==> src/rtl/mem_wb_stage_pkg.sv <==
// Shared definitions for the MEM/WB stage: datapath width and write-back source selects.
package mem_wb_stage_pkg;

  localparam int XLEN = 32;

  typedef enum logic [1:0] {
    WB_SEL_ALU = 2'b00,
    WB_SEL_MEM = 2'b01,
    WB_SEL_PC4 = 2'b10,
    WB_SEL_RSV = 2'b11
  } wb_sel_e;

endpackage

==> src/rtl/mem_wb_stage_perf_counters.sv <==
// Free-running cycle, memory-stall and retired-instruction counters.
// All three wrap modulo 2^CNT_WIDTH; reset beats every increment.
module perf_counters #(
  parameter int CNT_WIDTH = 64
) (
  input  logic                 clk_i,
  input  logic                 rst_i,
  input  logic                 stall_i,
  input  logic                 retire_i,
  output logic [CNT_WIDTH-1:0] cycle_o,
  output logic [CNT_WIDTH-1:0] stall_o,
  output logic [CNT_WIDTH-1:0] instret_o
);

  localparam logic [CNT_WIDTH-1:0] ONE = {{(CNT_WIDTH-1){1'b0}}, 1'b1};

  logic [CNT_WIDTH-1:0] cycle_q, cycle_d;
  logic [CNT_WIDTH-1:0] stall_q, stall_d;
  logic [CNT_WIDTH-1:0] instret_q, instret_d;

  always_comb begin
    cycle_d   = cycle_q + ONE;
    stall_d   = stall_i  ? stall_q + ONE   : stall_q;
    instret_d = retire_i ? instret_q + ONE : instret_q;
  end

  always_ff @(posedge clk_i) begin
    if (rst_i) begin
      cycle_q   <= '0;
      stall_q   <= '0;
      instret_q <= '0;
    end else begin
      cycle_q   <= cycle_d;
      stall_q   <= stall_d;
      instret_q <= instret_d;
    end
  end

  assign cycle_o   = cycle_q;
  assign stall_o   = stall_q;
  assign instret_o = instret_q;

endmodule

==> src/rtl/mem_wb_stage.sv <==
// MEM/WB pipeline register with write-back source select and performance counters.
// Frozen (no bubble) while MEM_BUSYWAIT is high so WB_DATA stays stable for store forwarding.
module mem_wb_stage
  import mem_wb_stage_pkg::*;
#(
  parameter int XLEN      = mem_wb_stage_pkg::XLEN,
  parameter int CNT_WIDTH = 64
) (
  input  logic                 CLK,
  input  logic                 RESET,
  input  logic                 MEM_BUSYWAIT,
  input  logic                 VALID_MEM,
  input  logic                 REG_WRITE_EN_MEM,
  input  logic [1:0]           WB_VALUE_SEL_MEM,
  input  logic                 MEM_READ_EN_MEM,
  input  logic [XLEN-1:0]      PC_4_MEM,
  input  logic [XLEN-1:0]      ALU_RESULT,
  input  logic [XLEN-1:0]      READ_DATA,
  input  logic [4:0]           REG_WRITE_ADDR_MEM,
  output logic                 VALID_WB,
  output logic                 REG_WRITE_EN_WB,
  output logic [4:0]           REG_WRITE_ADDR_WB,
  output logic [XLEN-1:0]      WB_DATA,
  output logic                 MEM_READ_EN_WB,
  output logic [CNT_WIDTH-1:0] INSTRET,
  output logic [CNT_WIDTH-1:0] CYCLE_CNT,
  output logic [CNT_WIDTH-1:0] STALL_CNT
);

  logic            valid_q, valid_d;
  logic            we_q, we_d;
  logic            mre_q, mre_d;
  logic [4:0]      rd_q, rd_d;
  wb_sel_e         sel_q, sel_d;
  logic [XLEN-1:0] pc4_q, pc4_d;
  logic [XLEN-1:0] alu_q, alu_d;
  logic [XLEN-1:0] rdata_q, rdata_d;

  // Bubbles and x0 destinations never reach the register-file write port.
  always_comb begin
    valid_d = VALID_MEM;
    we_d    = VALID_MEM & REG_WRITE_EN_MEM & (REG_WRITE_ADDR_MEM != 5'd0);
    mre_d   = VALID_MEM & MEM_READ_EN_MEM;
    rd_d    = REG_WRITE_ADDR_MEM;
    sel_d   = wb_sel_e'(WB_VALUE_SEL_MEM);
    pc4_d   = PC_4_MEM;
    alu_d   = ALU_RESULT;
    rdata_d = READ_DATA;
  end

  always_ff @(posedge CLK) begin
    if (RESET) begin
      valid_q <= 1'b0;
      we_q    <= 1'b0;
      mre_q   <= 1'b0;
      rd_q    <= 5'd0;
      sel_q   <= WB_SEL_ALU;
      pc4_q   <= '0;
      alu_q   <= '0;
      rdata_q <= '0;
    end else if (!MEM_BUSYWAIT) begin
      valid_q <= valid_d;
      we_q    <= we_d;
      mre_q   <= mre_d;
      rd_q    <= rd_d;
      sel_q   <= sel_d;
      pc4_q   <= pc4_d;
      alu_q   <= alu_d;
      rdata_q <= rdata_d;
    end
  end

  always_comb begin
    WB_DATA = alu_q;
    case (sel_q)
      WB_SEL_MEM: WB_DATA = rdata_q;
      WB_SEL_PC4: WB_DATA = pc4_q;
      default:    WB_DATA = alu_q;
    endcase
  end

  assign VALID_WB          = valid_q;
  assign REG_WRITE_EN_WB   = we_q;
  assign REG_WRITE_ADDR_WB = rd_q;
  assign MEM_READ_EN_WB    = mre_q;

  perf_counters #(.CNT_WIDTH(CNT_WIDTH)) u_perf (
    .clk_i     (CLK),
    .rst_i     (RESET),
    .stall_i   (MEM_BUSYWAIT),
    .retire_i  (valid_q & ~MEM_BUSYWAIT),
    .cycle_o   (CYCLE_CNT),
    .stall_o   (STALL_CNT),
    .instret_o (INSTRET)
  );

endmodule

==> config.mk <==
export PLATFORM = ihp-sg13g2
export DESIGN_NAME = mem_wb_stage
export DESIGN_NICKNAME = d
export VERILOG_FILES = /design/src/rtl/mem_wb_stage_pkg.sv /design/src/rtl/mem_wb_stage_perf_counters.sv /design/src/rtl/mem_wb_stage.sv
export SDC_FILE = /design/constraint.sdc
export NUM_CORES = 1
export LEC_CHECK = 0
export BUFFER_PORTS_ARGS = -buffer_cell sg13g2_buf_2
export CORE_MARGIN = 25
export CORE_UTILIZATION = 60
export CTS_CLUSTER_DIAMETER = 50
export DETAILED_ROUTE_END_ITERATION = 8
export PLACE_DENSITY_LB_ADDON = 0.3
export SYNTH_ARGS = -nofsm -noshare
export SYNTH_HDL_FRONTEND = slang
export SYNTH_SLANG_ARGS = --single-unit
==> constraint.sdc <==
create_clock -name CLK -period 2.79 [get_ports CLK]
set_input_delay 0.1395 -clock CLK [delete_from_list [all_inputs] [get_ports CLK]]
set_output_delay 0.1395 -clock CLK [all_outputs]
set_load 0.02 [all_outputs]
# == Yosys cells after proc, flatten, opt, wreduce, memory -nomap -nowiden ==
# Index checks and enable logic that the tools add are counted.
# op_classes
reduce_logical,1
bitwise,5
eq_ne,2
add_sub_neg,3
mux,1
# op_table
operator,n
"adder 64 x 1 -> 64 bit, second input constant",3
one-hot mux 32 bit (2 select lines),1
nonzero test 5 bit,1
bitwise AND 1 bit,4
"equality test 2 x 1 -> 1 bit, second input constant",1
"equality test 2 bit, second input constant",1
inverter 1 bit,1
# totals
output_inout_bits,232
inputBits,109
ff_bits,298
wordCells,23

# == Depth between registers and ports, before layout ==
# Gate-level depths: netlist of run 1.
# logic_depth
ltp_word,2
mapped_depth,10
mapped_depth_nobuf,5

# == Cells and area by module ==
# Synthesis of run 1 repeated with hierarchy kept, for this count alone.
# unflattened
hier_cells,1762
area_unflattened_um2,29298.9
# by_module_without_submodules
mod,instances,seq_area_each_um2,area_each_um2,cells_each
perf_counters,1,9405.8,18809.9,1120
mem_wb_stage,1,5192.8,10489.0,642

# == Worst setup path before layout of run 1 ==
# Ideal clock, no wire load.
# synth_path
kind,flip-flop to flip-flop
start,register u_perf.cycle_q[2] (netlist: u_perf.cycle_o[2])
end,register u_perf.cycle_q[39] (netlist: u_perf.cycle_o[39])
synth_period_minus_slack_ns,1.473
slack_ns,1.317
n_path_buf,3
required_ns,2.668
stages_incl_launch_ff,9
t_arrival_ns,1.351
cell_sequence,dfrbpq_1 > buf_8 > nand4_1 > or4_1 > buf_4 > nor4_2 > buf_4 > and3_1 > mux2_1
# synth_between
elab_chain_len,1
# synth_lines
item,line,rtl
from (decl),mem_wb_stage_perf_counters.sv:17,"logic [CNT_WIDTH-1:0] cycle_q, cycle_d;"
from (signal assigned),mem_wb_stage_perf_counters.sv:33,cycle_q <= cycle_d;
adder 64 x 1 -> 64 bit,mem_wb_stage_perf_counters.sv:22,cycle_d = cycle_q + ONE;
# No other way between the ends.
# A chain may end at the register's enable or synchronous reset.

# == Worst setup path in the final report of run 1 ==
# layout_path
start,register u_perf.stall_q[11] (netlist: u_perf.stall_o[11])
end,register u_perf.stall_q[57] (netlist: u_perf.stall_o[57])
# layout_between
elab_chain_len,1
# layout_lines
item,line,rtl
from (decl),mem_wb_stage_perf_counters.sv:18,"logic [CNT_WIDTH-1:0] stall_q, stall_d;"
from (signal assigned),mem_wb_stage_perf_counters.sv:34,stall_q <= stall_d;
adder 64 x 1 -> 64 bit,mem_wb_stage_perf_counters.sv:23,stall_d = stall_i ? stall_q + ONE : stall_q;
# No other way between the ends.

==> out/summary.json, run 1 <==
{
  "status": "finished, final reports clean",
  "post_layout_nets": 2621,
  "cp.required_ns": 2.97,
  "hold_viol_final": 0,
  "postSynthCellCount": 1818,
  "synth_seq_cells": 298,
  "clk_transition_reported_paths_ns": 0.03,
  "min_period_ns": 1.996,
  "layoutNonFillerInstCount": 2540,
  "route.detailed.drc": 0,
  "critical_path_arrival_ns": 2.18,
  "synth_cell_type_count": 33,
  "number_of_buffers_inserted_during_clock_tree_synthesis": 55,
  "height_of_the_die_um": 272.3,
  "power.static_leakage_nw": 950.1,
  "worstSetupPathType": "register to register",
  "grt_util_all_layers": 0.1204,
  "seq_area_frac_synth": 0.4924,
  "design.portCount": 341,
  "insertedDiodeCount": 0,
  "iteration_0_drc_markers": 1214,
  "synthToLayoutAreaGrowth_pct": 27.54,
  "post_cts.resized_instances": 0,
  "grt_antenna_before_repair": 0,
  "start_util": 0.6098,
  "worst_skew_pair.late_latency_ns": 0.32,
  "fmax_ghz": 0.5010,
  "class_of_the_tightest_hold_or_removal_check": "primary input to register",
  "cts_tree": "done",
  "1st_pass_router_iterations": 5,
  "via_count": 14950,
  "hold_ws_ns": 0.02513,
  "clkSinkCount": 298,
  "tap_cells": 0,
  "synth_area_mm2": 0.02965,
  "antenna_violating_nets_left": 0,
  "grt_first_pass_wirelength_um": 104700,
  "grt_remaining_overflow": 0,
  "total_setup_violations_reported_at_the_end_of_the_flow": 0,
  "drv_fanout": 0,
  "hpwlAfterDp_um": 51740,
  "critPathLaunchType": "register",
  "metal4_wirelength_um": 3866,
  "drt_wl_total_um": 71180,
  "cts_setup_buffers": 0,
  "cts_root_buf": "buf_8",
  "max_cap_viol_count": 0,
  "fp.coreArea_mm2": 0.04862,
  "dp.cells": 2387,
  "relSlewSlack": 0.7645,
  "drt-vias-per-instance": 5.885,
  "port-buffer-count": 340,
  "wl_metal2_um": 38850,
  "fp.dieArea_mm2": 0.07414,
  "min_period_over_period": 0.7154,
  "fin_worst_skew_ns": 0.01553,
  "setup_repair_after_global_routing_missed_its_margin": "no",
  "powerDensity_mw_per_mm2": 288.3,
  "cts.hold.buffers_added": 64,
  "crit_end_element": "register",
  "power.ir.vdd_worst_mv": 5.593,
  "cts_max_level": 3,
  "warnings_synthesis": 1,
  "fillCellCount": 1935,
  "timing_worst_slew_pin_value_ns": 0.5905,
  "finalSetupTns_ns": 0,
  "max-clock-path-buffers": 3,
  "routed-wl-metal3_um": 28450,
  "worstPathMaxFanout": 8,
  "postSynthAreaPerCell_um2": 16.31,
  "grt_pass1_vias": 14530,
  "rows": 58,
  "grt_start_max_net_pins": 9,
  "finalMaxSlewViolations": 0,
  "gp_congestion": 0.6121,
  "floorplan.die.width_um": 272.3,
  "drive_gt1_frac": 0.1764,
  "average_wire_per_cell_in_the_routed_design_um": 28.03
}
## registers in the layout (all words and copies together), names as in the netlist, 2 cells and up
name and count:
sel_q 2, REG_WRITE_ADDR_WB 5, u_perf.instret_o 64, u_perf.cycle_o 64, alu_q 32, pc4_q 32, u_perf.stall_o 64, rdata_q 32
## area by class of cell
class	count	area, um^2	area share
repair buffers	552	5245	0.1387
clock inverters	22	170.6	0.004510
clock buffers	63	2553	0.06751
flip-flops and latches	298	14600	0.3861
inverters	24	130.6	0.003455
multi-input cells	1283	12950	0.3425
tie cells	298	2163	0.05719
## path summary, 6_finish.rpt
kind | start | to | slack, ns | cells past startpoint
worst min register to register | pc4_q[6] | pc4_q[6] | 0.30 | 2
worst max-delay path | u_perf.stall_o[11] | u_perf.stall_o[57] | 0.79 | 8
worst min-delay path | ALU_RESULT[30] | alu_q[30] | 0.03 | 3
worst max register to register | u_perf.stall_o[11] | u_perf.stall_o[57] | 0.79 | 8
## worst max-delay path, cell delays in order, from the launching register on
cell      delay, ns
dfrbpq_1       0.22
nand3_1        0.17
nor4_1         0.50
nand4_1        0.21
buf_1          0.19
buf_1          0.15
buf_1          0.16
or3_1          0.18
a21oi_2        0.07
## layout by cell type (no fill, tap or decap), drive strengths merged, types with 56 or more instances in the layout
cell | netlist | final
mux2 | 56 | 56
or3 | 63 | 63
o21ai | 98 | 98
a21oi | 204 | 204
dfrbpq | 298 | 298
nor2 | 175 | 175
nand4 | 85 | 85
dlygate4sd3 | 0 | 68
tiehi | 1 | 298
nand3 | 62 | 62
nand2b | 136 | 136
nand2 | 156 | 156
buf | 212 | 547
## cell usage after synthesis
cell | n | share of area
xnor2_1 | 44 | 0.022
or3_1 | 63 | 0.027
inv_1 | 24 | 0.0044
o21ai_1 | 98 | 0.030
or4_1 | 2 | 0.00098
and2_1 | 23 | 0.0070
nor2_2 | 1 | 0.00037
a22oi_1 | 1 | 0.00037
nor3_2 | 4 | 0.0022
mux2_1 | 56 | 0.034
a21oi_2 | 14 | 0.0069
nand2_1 | 156 | 0.038
nor3_1 | 12 | 0.0037
tiehi | 1 | 0.00024
xor2_1 | 54 | 0.026
nor4_1 | 20 | 0.0073
buf_4 | 25 | 0.012
nand3_1 | 62 | 0.019
buf_2 | 42 | 0.013
nand2b_1 | 136 | 0.042
nor2b_1 | 25 | 0.0076
nand3b_1 | 7 | 0.0030
and4_1 | 24 | 0.012
a21oi_1 | 190 | 0.058
buf_1 | 135 | 0.033
buf_8 | 10 | 0.0080
nor4_2 | 9 | 0.0066
dfrbpq_1 | 298 | 0.49
a21o_1 | 2 | 0.00086
or2_1 | 6 | 0.0018
nand4_1 | 85 | 0.031
nor2_1 | 174 | 0.043
and3_1 | 15 | 0.0064
## logic make-up after synthesis
| family | Yosys count | synth area share |
|---|---|---|
| compound gates | 305 | 0.09620 |
| mux | 56 | 0.03427 |
| xor+xnor | 98 | 0.04798 |
| buf+inv | 236 | 0.07050 |
| simple gates | 824 | 0.2584 |
| other cells | 1 | 0.0002448 |
| flops | 298 | 0.4924 |
## power by group
group          switching (mW)  total (mW)  internal, mW
clock network            1.45        4.40          2.95
registers              0.0412        5.93          5.89
logic                   0.325       0.570         0.244
## per-layer routing
metal	part of all wire	vias up	track usage
Metal1	-	7502	-
Metal2	0.55	6857	0.3209
Metal3	0.40	588	0.1715
Metal4	0.054	2	0.005557
Metal5	0.00021	-	0
## through the flow
step           setup slack (ns)  total power, mW    util  area [um^2]
2_1_floorplan             1.317            6.263       -        31800
3_3_place_gp             0.9341            6.426  0.6989        33980
3_5_place_dp             0.8545            6.442  0.6989        33980
4_1_cts                  0.8299            10.85  0.7764        37750
5_1_grt                  0.6652            11.13  0.7778        37810
6_report                 0.7939            10.90  0.7778        37810
No activity file was read; power rests on OpenSTA's default activity.
==> inputs of run 2 (changes only) <==
CORE_UTILIZATION = 51   (was 60)
clock period = 1.7 ns   (was 2.79 ns; I/O delays follow)
==> out/summary.json, run 2 (synthesized netlist as in run 1, its figures left out) <==
{
  "delay_of_the_slowest_cell_on_the_worst_path": {"value": 0.24, "unit": "ns", "change": "-0.26 ns"},
  "crit_start": "u_perf.instret_o[3]",
  "min_period_over_period": {"value": 0.9431, "change": "+0.2276"},
  "critPathLaunchType": "register",
  "grt_start_max_net_pins": {"value": 9, "change": "unchanged"},
  "max_cap_viol_count": {"value": 0, "change": "unchanged"},
  "grt_remaining_overflow": {"value": 0, "change": "unchanged"},
  "cp_top_family": "buffers and inverters",
  "class_of_the_tightest_hold_or_removal_check": "primary input to register",
  "layout.cells.most_common": "buf_2",
  "average_wire_per_cell_in_the_routed_design": {"value": 27.15, "unit": "um", "change": "-3.1%"},
  "cts_tree": "done",
  "iteration_0_drc_markers": {"value": 1076, "change": "-11%"},
  "grt_util_all_layers": {"value": 0.1085, "change": "-0.01195"},
  "number_of_buffers_inserted_during_clock_tree_synthesis": {"value": 59, "change": "+7.3%"},
  "grt_pass1_vias": {"value": 15080, "change": "+3.7%"},
  "start_util": {"value": 0.5177, "change": "-0.09210"},
  "crit-reg2reg-launch": "u_perf.instret_o[3]",
  "rows": {"value": 63, "change": "+8.6%"},
  "power.sequential.fraction": {"value": 0.511, "change": "-0.033"},
  "hold_path.startpoint": "VALID_MEM",
  "fp.dieArea": {"value": 0.08475, "unit": "mm^2", "change": "+14%"},
  "critPathMostFrequentCell": "buf_1",
  "drv_fanout": {"value": 0, "change": "unchanged"},
  "timing_worst_slew_pin_value": {"value": 0.3125, "unit": "ns", "change": "-0.2780 ns"},
  "hold_viol_final": {"value": 0, "change": "unchanged"},
  "netSwitchingFraction": {"value": 0.1657, "change": "-0.001242"},
  "relSlewSlack": {"value": 0.8754, "change": "+0.1109"},
  "floorplan.die.width": {"value": 291.1, "unit": "um", "change": "+6.9%"},
  "insertedDiodeCount": {"value": 0, "change": "unchanged"},
  "power.static_leakage": {"value": 1410, "unit": "nW", "change": "+48%"},
  "port-buffer-count": {"value": 340, "change": "unchanged"},
  "multi_input_comb_area": {"value": 0.01297, "unit": "mm^2", "change": "+0.17%"},
  "1st_pass_router_iterations": {"value": 5, "change": "unchanged"},
  "critical-path-slowest-cell": "dfrbpq_1",
  "via_count": {"value": 15180, "change": "+1.5%"},
  "power.ir.vdd_worst": {"value": 7.905, "unit": "mV", "change": "+41%"},
  "tap_cells": {"value": 0, "change": "unchanged"},
  "most-common-layout-cells": "buf_2, dfrbpq_1, tiehi",
  "fin_worst_skew": {"value": 0.01236, "unit": "ns", "change": "-0.003174 ns"},
  "post_layout_nets": {"value": 2724, "change": "+3.9%"},
  "synthToLayoutAreaGrowth_pct": 33.21,
  "fp.coreArea": {"value": 0.05727, "unit": "mm^2", "change": "+18%"},
  "grt_antenna_before_repair": {"value": 0, "change": "unchanged"},
  "design.portCount": {"value": 341, "change": "unchanged"},
  "status": "finished, final reports clean",
  "dp.cells": {"value": 2436, "change": "+2.1%"},
  "finalMaxSlewViolations": {"value": 0, "change": "unchanged"},
  "min_period": {"value": 1.603, "unit": "ns", "change": "-0.3929 ns"},
  "worst_skew_pair.late_latency": {"value": 0.33, "unit": "ns", "change": "about the same"},
  "grt_first_pass_wirelength": {"value": 108600, "unit": "um", "change": "+3.7%"},
  "hpwlAfterDp": {"value": 53000, "unit": "um", "change": "+2.4%"},
  "max-clock-path-buffers": {"value": 3, "change": "unchanged"},
  "worstSetupPathType": "register to register",
  "comb_power_share": {"value": 0.053, "change": "about the same"},
  "height_of_the_die": {"value": 291.1, "unit": "um", "change": "+6.9%"},
  "worstPathMaxFanout": {"value": 8, "change": "unchanged"},
  "clockPowerShare": {"value": 0.437, "change": "+0.033"},
  "fmax": {"value": 0.6237, "unit": "GHz", "change": "+25%"},
  "critical_path_cell_by_cell": "nand4_1 -> buf_2 -> buf_1 -> nor3_2 -> nand4_1 -> buf_1 -> buf_1 -> buf_1 -> o21ai_1 -> a21oi_1",
  "cts_max_level": {"value": 3, "change": "unchanged"},
  "cts_root_buf": "buf_8",
  "setup.reg_to_reg.worst_slack": {"value": 0.1, "unit": "ns", "change": "-0.70 ns"},
  "drt-vias-per-instance": {"value": 5.721, "change": "-2.8%"},
  "min_to": "VALID_WB",
  "r2r_cells": {"value": 10, "change": "+2"},
  "fillCellCount": {"value": 2574, "change": "+33%"},
  "clk_transition_reported_paths": {"value": 0.03, "unit": "ns", "change": "about the same"},
  "total_setup_violations_reported_at_the_end_of_the_flow": {"value": 0, "change": "unchanged"},
  "switchingPower": {"value": 3.155, "unit": "mW", "change": "+73%"},
  "cp.required": {"value": 1.90, "unit": "ns", "change": "-1.07 ns"},
  "critical_path_arrival": {"value": 1.81, "unit": "ns", "change": "-0.37 ns"},
  "powerDensity": {"value": 482.0, "unit": "mW/mm^2", "change": "+67%"},
  "route.detailed.drc": {"value": 0, "change": "unchanged"},
  "layoutNonFillerInstCount": {"value": 2653, "change": "+4.4%"},
  "drt_wl_total": {"value": 72040, "unit": "um", "change": "+1.2%"},
  "cp_num_buf_inv": {"value": 5, "change": "+2"},
  "gp_congestion": {"value": 0.6004, "change": "-1.9%"},
  "crit_end_element": "register",
  "crit-reg2reg-capture": "u_perf.instret_o[62]",
  "power.internal": {"value": 15.88, "unit": "mW", "change": "+75%"},
  "finalSetupTns": {"value": 0, "unit": "ns", "change": "unchanged"},
  "seq_area": {"value": 0.01460, "unit": "mm^2", "change": "unchanged"},
  "drive_gt1_frac": {"value": 0.1832, "change": "+0.006811"},
  "antenna_violating_nets_left": {"value": 0, "change": "unchanged"},
  "hold_path_depth": {"value": 4, "change": "+1"},
  "clkSinkCount": {"value": 298, "change": "unchanged"}
}
-- run 2: what timing repair did --
item | in CTS | in global routing
setup buffers | 0 | 12
hold endpoints to repair | 105 | 0
hold buffers | 106 | 0
gates resized for setup | 0 | 5
setup endpoints to repair | 0 | 56
-- run 2: stage by stage --
step / power [mW] / hold slack (ns) / instance area [um^2] / worst slack (ns) / utilization
floorplan: 10.28 / 0.1989 / 31800 / 0.2270 / -
global placement: 10.58 / 0.2667 / 34400 / 0.1401 / 0.6007
detailed placement: 10.59 / 0.2703 / 34400 / 0.03101 / 0.6007
CTS: 19.02 / 0.03087 / 39360 / 0.02838 / 0.6873
global route: 19.47 / 0.04791 / 39500 / -0.008830 / 0.6897
finish: 19.04 / 0.06297 / 39500 / 0.09677 / 0.6897
-- run 2: area by class of cell --
cell class | count | area share
multi-input combinational | 1283 | 0.3285
tie | 298 | 0.05476
timing repair buffer | 651 | 0.1620
sequential | 298 | 0.3696
inverter | 24 | 0.003308
clock inverter | 23 | 0.004456
clock buffer | 76 | 0.07736
-- run 2: per-layer routing --
metal,GRT usage,share of wire,routed length (um)
Metal2,0.2841,0.54,39000
Metal3,0.1596,0.42,29930
Metal4,0.002935,0.042,3007
Metal5,0.0005269,0.0014,98
-- run 2: worst max path at each step --
stage / endpoint / cells past startpoint
detailed placement: u_perf.cycle_o[49] / 5
finish: u_perf.instret_o[62] / 10
global route: u_perf.instret_o[12] / 8
global placement: u_perf.cycle_o[39] / 5
floorplan: u_perf.cycle_o[39] / 8
CTS: u_perf.cycle_o[49] / 5
-- run 2: power groups by stage --
stage	Clock, mW	Combinational, mW	Sequential, mW
after floorplan	0	0.494	9.78
after global placement	0	0.787	9.79
after detailed placement	0	0.800	9.79
after CTS	8.35	0.956	9.72
after global routing	8.65	1.09	9.73
final	8.32	1.00	9.72
-- run 2: worst register-to-register path, stage delays in order (launching register included) --
cell      delay (ns)
dfrbpq_1        0.24
nand4_1         0.12
buf_2           0.11
buf_1           0.07
nor3_2          0.17
nand4_1         0.16
buf_1           0.14
buf_1           0.16
buf_1           0.12
o21ai_1         0.10
a21oi_1         0.07
==> inputs of run 3 (changes only) <==
ABC_AREA = 1   (was not set)
CORE_UTILIZATION = 50   (was 51)
==> out/summary.json, run 3 <==
{
  "worstSetupPathType": "register to register",
  "synth_cell_type_count": {"value": 27, "change": "-18%"},
  "seq_area_frac_synth": {"value": 0.5596, "change": "+0.06721"},
  "layoutNonFillerInstCount": {"value": 2933, "change": "+11%"},
  "port-buffer-count": {"value": 340, "change": "unchanged"},
  "postSynth.topFlopCell": "dfrbpq_1",
  "metal4_wirelength": {"value": 7844, "unit": "um", "change": "+160%"},
  "synth_area": {"value": 0.02609, "unit": "mm^2", "change": "-12%"},
  "grt_start_max_net_pins": {"value": 9, "change": "unchanged"},
  "grt_remaining_overflow": {"value": 0, "change": "unchanged"},
  "grt_antenna_before_repair": {"value": 0, "change": "unchanged"},
  "drive_gt1_frac": {"value": 0.2717, "change": "+0.08855"},
  "route.detailed.drc": {"value": 0, "change": "unchanged"},
  "finalMaxSlewViolations": {"value": 0, "change": "unchanged"},
  "power.static_leakage": {"value": 1037, "unit": "nW", "change": "-26%"},
  "fp.coreArea": {"value": 0.05160, "unit": "mm^2", "change": "-9.9%"},
  "total_setup_violations_reported_at_the_end_of_the_flow": {"value": 106, "change": "+106"},
  "powerDensity": {"value": 455.2, "unit": "mW/mm^2", "change": "-5.6%"},
  "synthToLayoutAreaGrowth_pct": 53.97,
  "postSynthAreaPerCell": {"value": 15.17, "unit": "um^2", "change": "-7.0%"},
  "iteration_0_drc_markers": {"value": 1308, "change": "+22%"},
  "fin_worst_skew": {"value": 0.01084, "unit": "ns", "change": "-0.001516 ns"},
  "synth_area_leader_cell": "dfrbpq_1",
  "status": "finished, violations left",
  "worst_skew_pair.late_latency": {"value": 0.32, "unit": "ns", "change": "about the same"},
  "grt_pass1_vias": {"value": 15640, "change": "+3.7%"},
  "number_of_buffers_inserted_during_clock_tree_synthesis": {"value": 56, "change": "-5.1%"},
  "delay_of_the_slowest_cell_on_the_worst_path": {"value": 0.18, "unit": "ns", "change": "-0.06 ns"},
  "postSynthCellCount": {"value": 1720, "change": "-5.4%"},
  "finalWorstSetupSlack": {"value": -0.8928, "unit": "ns", "change": "-0.9896 ns"},
  "synth_seq_cells": {"value": 298, "change": "unchanged"},
  "tap_cells": {"value": 0, "change": "unchanged"},
  "drt-vias-per-instance": {"value": 5.638, "change": "-1.4%"},
  "design.portCount": {"value": 341, "change": "unchanged"},
  "post_layout_nets": {"value": 3010, "change": "+10%"},
  "cts_root_buf": "buf_8",
  "rows": {"value": 60, "change": "-4.8%"},
  "dp_worst_setup_slack": {"value": -0.7993, "unit": "ns", "change": "-0.8303 ns"},
  "hold_ws": {"value": 0.03123, "unit": "ns", "change": "-0.03174 ns"},
  "gp_congestion": {"value": 0.5827, "change": "-2.9%"},
  "max-clock-path-buffers": {"value": 3, "change": "unchanged"},
  "hold_viol_final": {"value": 0, "change": "unchanged"},
  "most-common-layout-cells": "buf_2, buf_1, tiehi",
  "timing_worst_slew_pin_value": {"value": 0.4120, "unit": "ns", "change": "+0.09949 ns"},
  "fp.dieArea": {"value": 0.07752, "unit": "mm^2", "change": "-8.5%"},
  "grt_first_pass_wirelength": {"value": 112400, "unit": "um", "change": "+3.5%"},
  "cp_num_buf_inv": {"value": 2, "change": "-3"},
  "critical-path-slowest-cell": "dfrbpq_2",
  "dp.cells": {"value": 2627, "change": "+7.8%"},
  "critPathLaunchType": "register",
  "routed-wl-metal3": {"value": 29100, "unit": "um", "change": "-2.8%"},
  "critical_path_cell_by_cell": "nand3_1 -> nor3_2 -> nand4_1 -> nor3_2 -> nand4_1 -> buf_2 -> nor2_2 -> nand2_2 -> nor3_2 -> nand3_1 -> nor2b_2 -> nand2_2 -> nor2_2 -> nand2_2 -> nor3_2 -> nand2_2 -> nor2b_2 -> nand3_1 -> buf_2 -> nor2_2 -> nor2_2 -> nor3_2",
  "cp_top_family": "simple AND/OR/NAND/NOR gates",
  "start_util": {"value": 0.5056, "change": "-0.01214"},
  "critPathMostFrequentCell": "nor3_2",
  "fmax": {"value": 0.3857, "unit": "GHz", "change": "-38%"},
  "cts_tree": "done",
  "yosys.area.top_type_share": {"value": 0.5596, "change": "+0.06721"},
  "max_cap_viol_count": {"value": 0, "change": "unchanged"},
  "clk_transition_reported_paths": {"value": 0.03, "unit": "ns", "change": "about the same"},
  "netlist_top_cells_count": "inv_1, dfrbpq_1, nor2_1, nor3_1, o21ai_1",
  "drv_fanout": {"value": 0, "change": "unchanged"},
  "average_wire_per_cell_in_the_routed_design": {"value": 26.94, "unit": "um", "change": "-0.78%"},
  "hpwlAfterDp": {"value": 53080, "unit": "um", "change": "+0.16%"},
  "synth.top_cells.by_area": "dfrbpq_1, inv_1, nor3_1, nor2_1, o21ai_1",
  "cts_max_level": {"value": 3, "change": "unchanged"},
  "violations": "negative setup slack",
  "power.total": {"value": 18.28, "unit": "mW", "change": "-4.0%"},
  "critical_path_arrival": {"value": 2.78, "unit": "ns", "change": "+0.97 ns"},
  "global_route.peak_usage_layer": "Metal2",
  "power.ir.vdd_worst": {"value": 11.25, "unit": "mV", "change": "+42%"},
  "layout.cells.most_common": "buf_2",
  "drt_wl_total": {"value": 79020, "unit": "um", "change": "+9.7%"},
  "grt_util_all_layers": {"value": 0.1243, "change": "+0.01579"},
  "grtUsagemetal3": {"value": 0.1664, "change": "+0.006800"},
  "wl_metal2": {"value": 42020, "unit": "um", "change": "+7.7%"},
  "worstPathMaxFanout": {"value": 4, "change": "-4"},
  "antenna_violating_nets_left": {"value": 0, "change": "unchanged"},
  "class_of_the_tightest_hold_or_removal_check": "primary input to register",
  "gr-usage-metal4": {"value": 0.01987, "change": "+0.01694"},
  "groute.layer.metal2.usage": {"value": 0.3306, "change": "+0.04645"},
  "min_period_over_period": {"value": 1.525, "change": "+0.5821"},
  "warnings_synthesis": {"value": 1, "change": "unchanged"},
  "crit_end_element": "register",
  "height_of_the_die": {"value": 278.4, "unit": "um", "change": "-4.4%"},
  "setup_repair_after_global_routing_missed_its_margin": "yes",
  "via_count": {"value": 16540, "change": "+9.0%"},
  "relSlewSlack": {"value": 0.8357, "change": "-0.03968"},
  "min_period": {"value": 2.593, "unit": "ns", "change": "+0.9896 ns"},
  "floorplan.die.width": {"value": 278.4, "unit": "um", "change": "-4.4%"},
  "synth_most_common_cell": "inv_1",
  "cp.required": {"value": 1.89, "unit": "ns", "change": "about the same"},
  "1st_pass_router_iterations": {"value": 5, "change": "unchanged"},
  "clkSinkCount": {"value": 298, "change": "unchanged"},
  "finalSetupTns": {"value": -49.81, "unit": "ns", "change": "-49.81 ns"},
  "insertedDiodeCount": {"value": 0, "change": "unchanged"}
}
[run 3: changes by cell type in the layout (fill, tap and decap cells not counted), moves of 51 or more]
| cell | previous run | this run |
|---|---|---|
| inv_1 | 31 | 269 |
| nand4_1 | 85 | 34 |
| buf_1 | 181 | 369 |
| or3_1 | 63 | 0 |
| nand2b_1 | 136 | 7 |
| xor2_1 | 54 | 2 |
| mux2_1 | 56 | 0 |
| nor3_2 | 4 | 73 |
| nor2_2 | 1 | 62 |
| nor3_1 | 12 | 117 |
| o21ai_1 | 98 | 165 |
| nand2_2 | 0 | 54 |
| nand2_1 | 156 | 82 |
[run 3: cell type report]
cell class / count / area (um^2)
Clock buffer: 67 / 2691
Inverter: 299 / 1738
Fill cell: 2073 / 11430
Timing Repair Buffer: 895 / 8401
Sequential cell: 298 / 14650
Multi-Input combinational cell: 1053 / 10370
Tie cell: 298 / 2163
Clock inverter: 23 / 157.9
[run 3: cells by family after synthesis]
family | after synthesis | share of synthesized area
simple gates | 672 | 0.2196
buf+inv | 368 | 0.08165
compound gates | 364 | 0.1295
flops | 298 | 0.5596
xor+xnor | 17 | 0.009459
other cells | 1 | 0.0002782
[run 3: power by group]
group / internal, mW / switching, mW
Sequential: 9.69 / 0.0575
Clock: 5.08 / 2.46
Combinational: 0.386 / 0.602
[run 3: per-stage QoR]
step,utilization,cell area (um^2)
after CTS,0.7572,39070
after floorplan,-,28570
after global placement,0.6519,33640
after detailed placement,0.6519,33640
final,0.7785,40170
after global routing,0.7785,40170
[run 3: layer usage]
metal,vias up,part of all wire
Metal4,16,0.099
Metal2,7552,0.53
Metal5,-,0.00076
Metal1,7996,-
Metal3,972,0.37
[run 3: worst reg2reg max path, stage by stage (launching register included)]
cell	delay [ns]
dfrbpq_2	0.18
nand3_1	0.15
nor3_2	0.12
nand4_1	0.18
nor3_2	0.12
nand4_1	0.13
buf_2	0.11
nor2_2	0.06
nand2_2	0.06
nor3_2	0.08
nand3_1	0.14
nor2b_2	0.10
nand2_2	0.07
nor2_2	0.08
nand2_2	0.07
nor3_2	0.14
nand2_2	0.09
nor2b_2	0.07
nand3_1	0.12
buf_2	0.11
nor2_2	0.11
nor2_2	0.06
nor3_2	0.10
[run 3: repair_timing]
| item | in CTS | in global routing |
|---|---|---|
| setup buffers | 89 | 113 |
| pin swaps | 37 | 104 |
| endpoints found under the hold margin | 103 | 1 |
| endpoints found under the setup margin | 113 | 152 |
| hold buffers | 101 | 1 |
| gates resized for setup | 101 | 189 |
[run 3: worst paths after layout]
| check | startpoint | cells past startpoint | endpoint | slack, ns |
|---|---|---|---|---|
| max | u_perf.cycle_o[2] | 22 | u_perf.cycle_o[39] | -0.89 |
| min | READ_DATA[28] | 3 | rdata_q[28] | 0.03 |
| max reg2reg | u_perf.cycle_o[2] | 22 | u_perf.cycle_o[39] | -0.89 |
| min reg2reg | rdata_q[13] | 2 | rdata_q[13] | 0.29 |
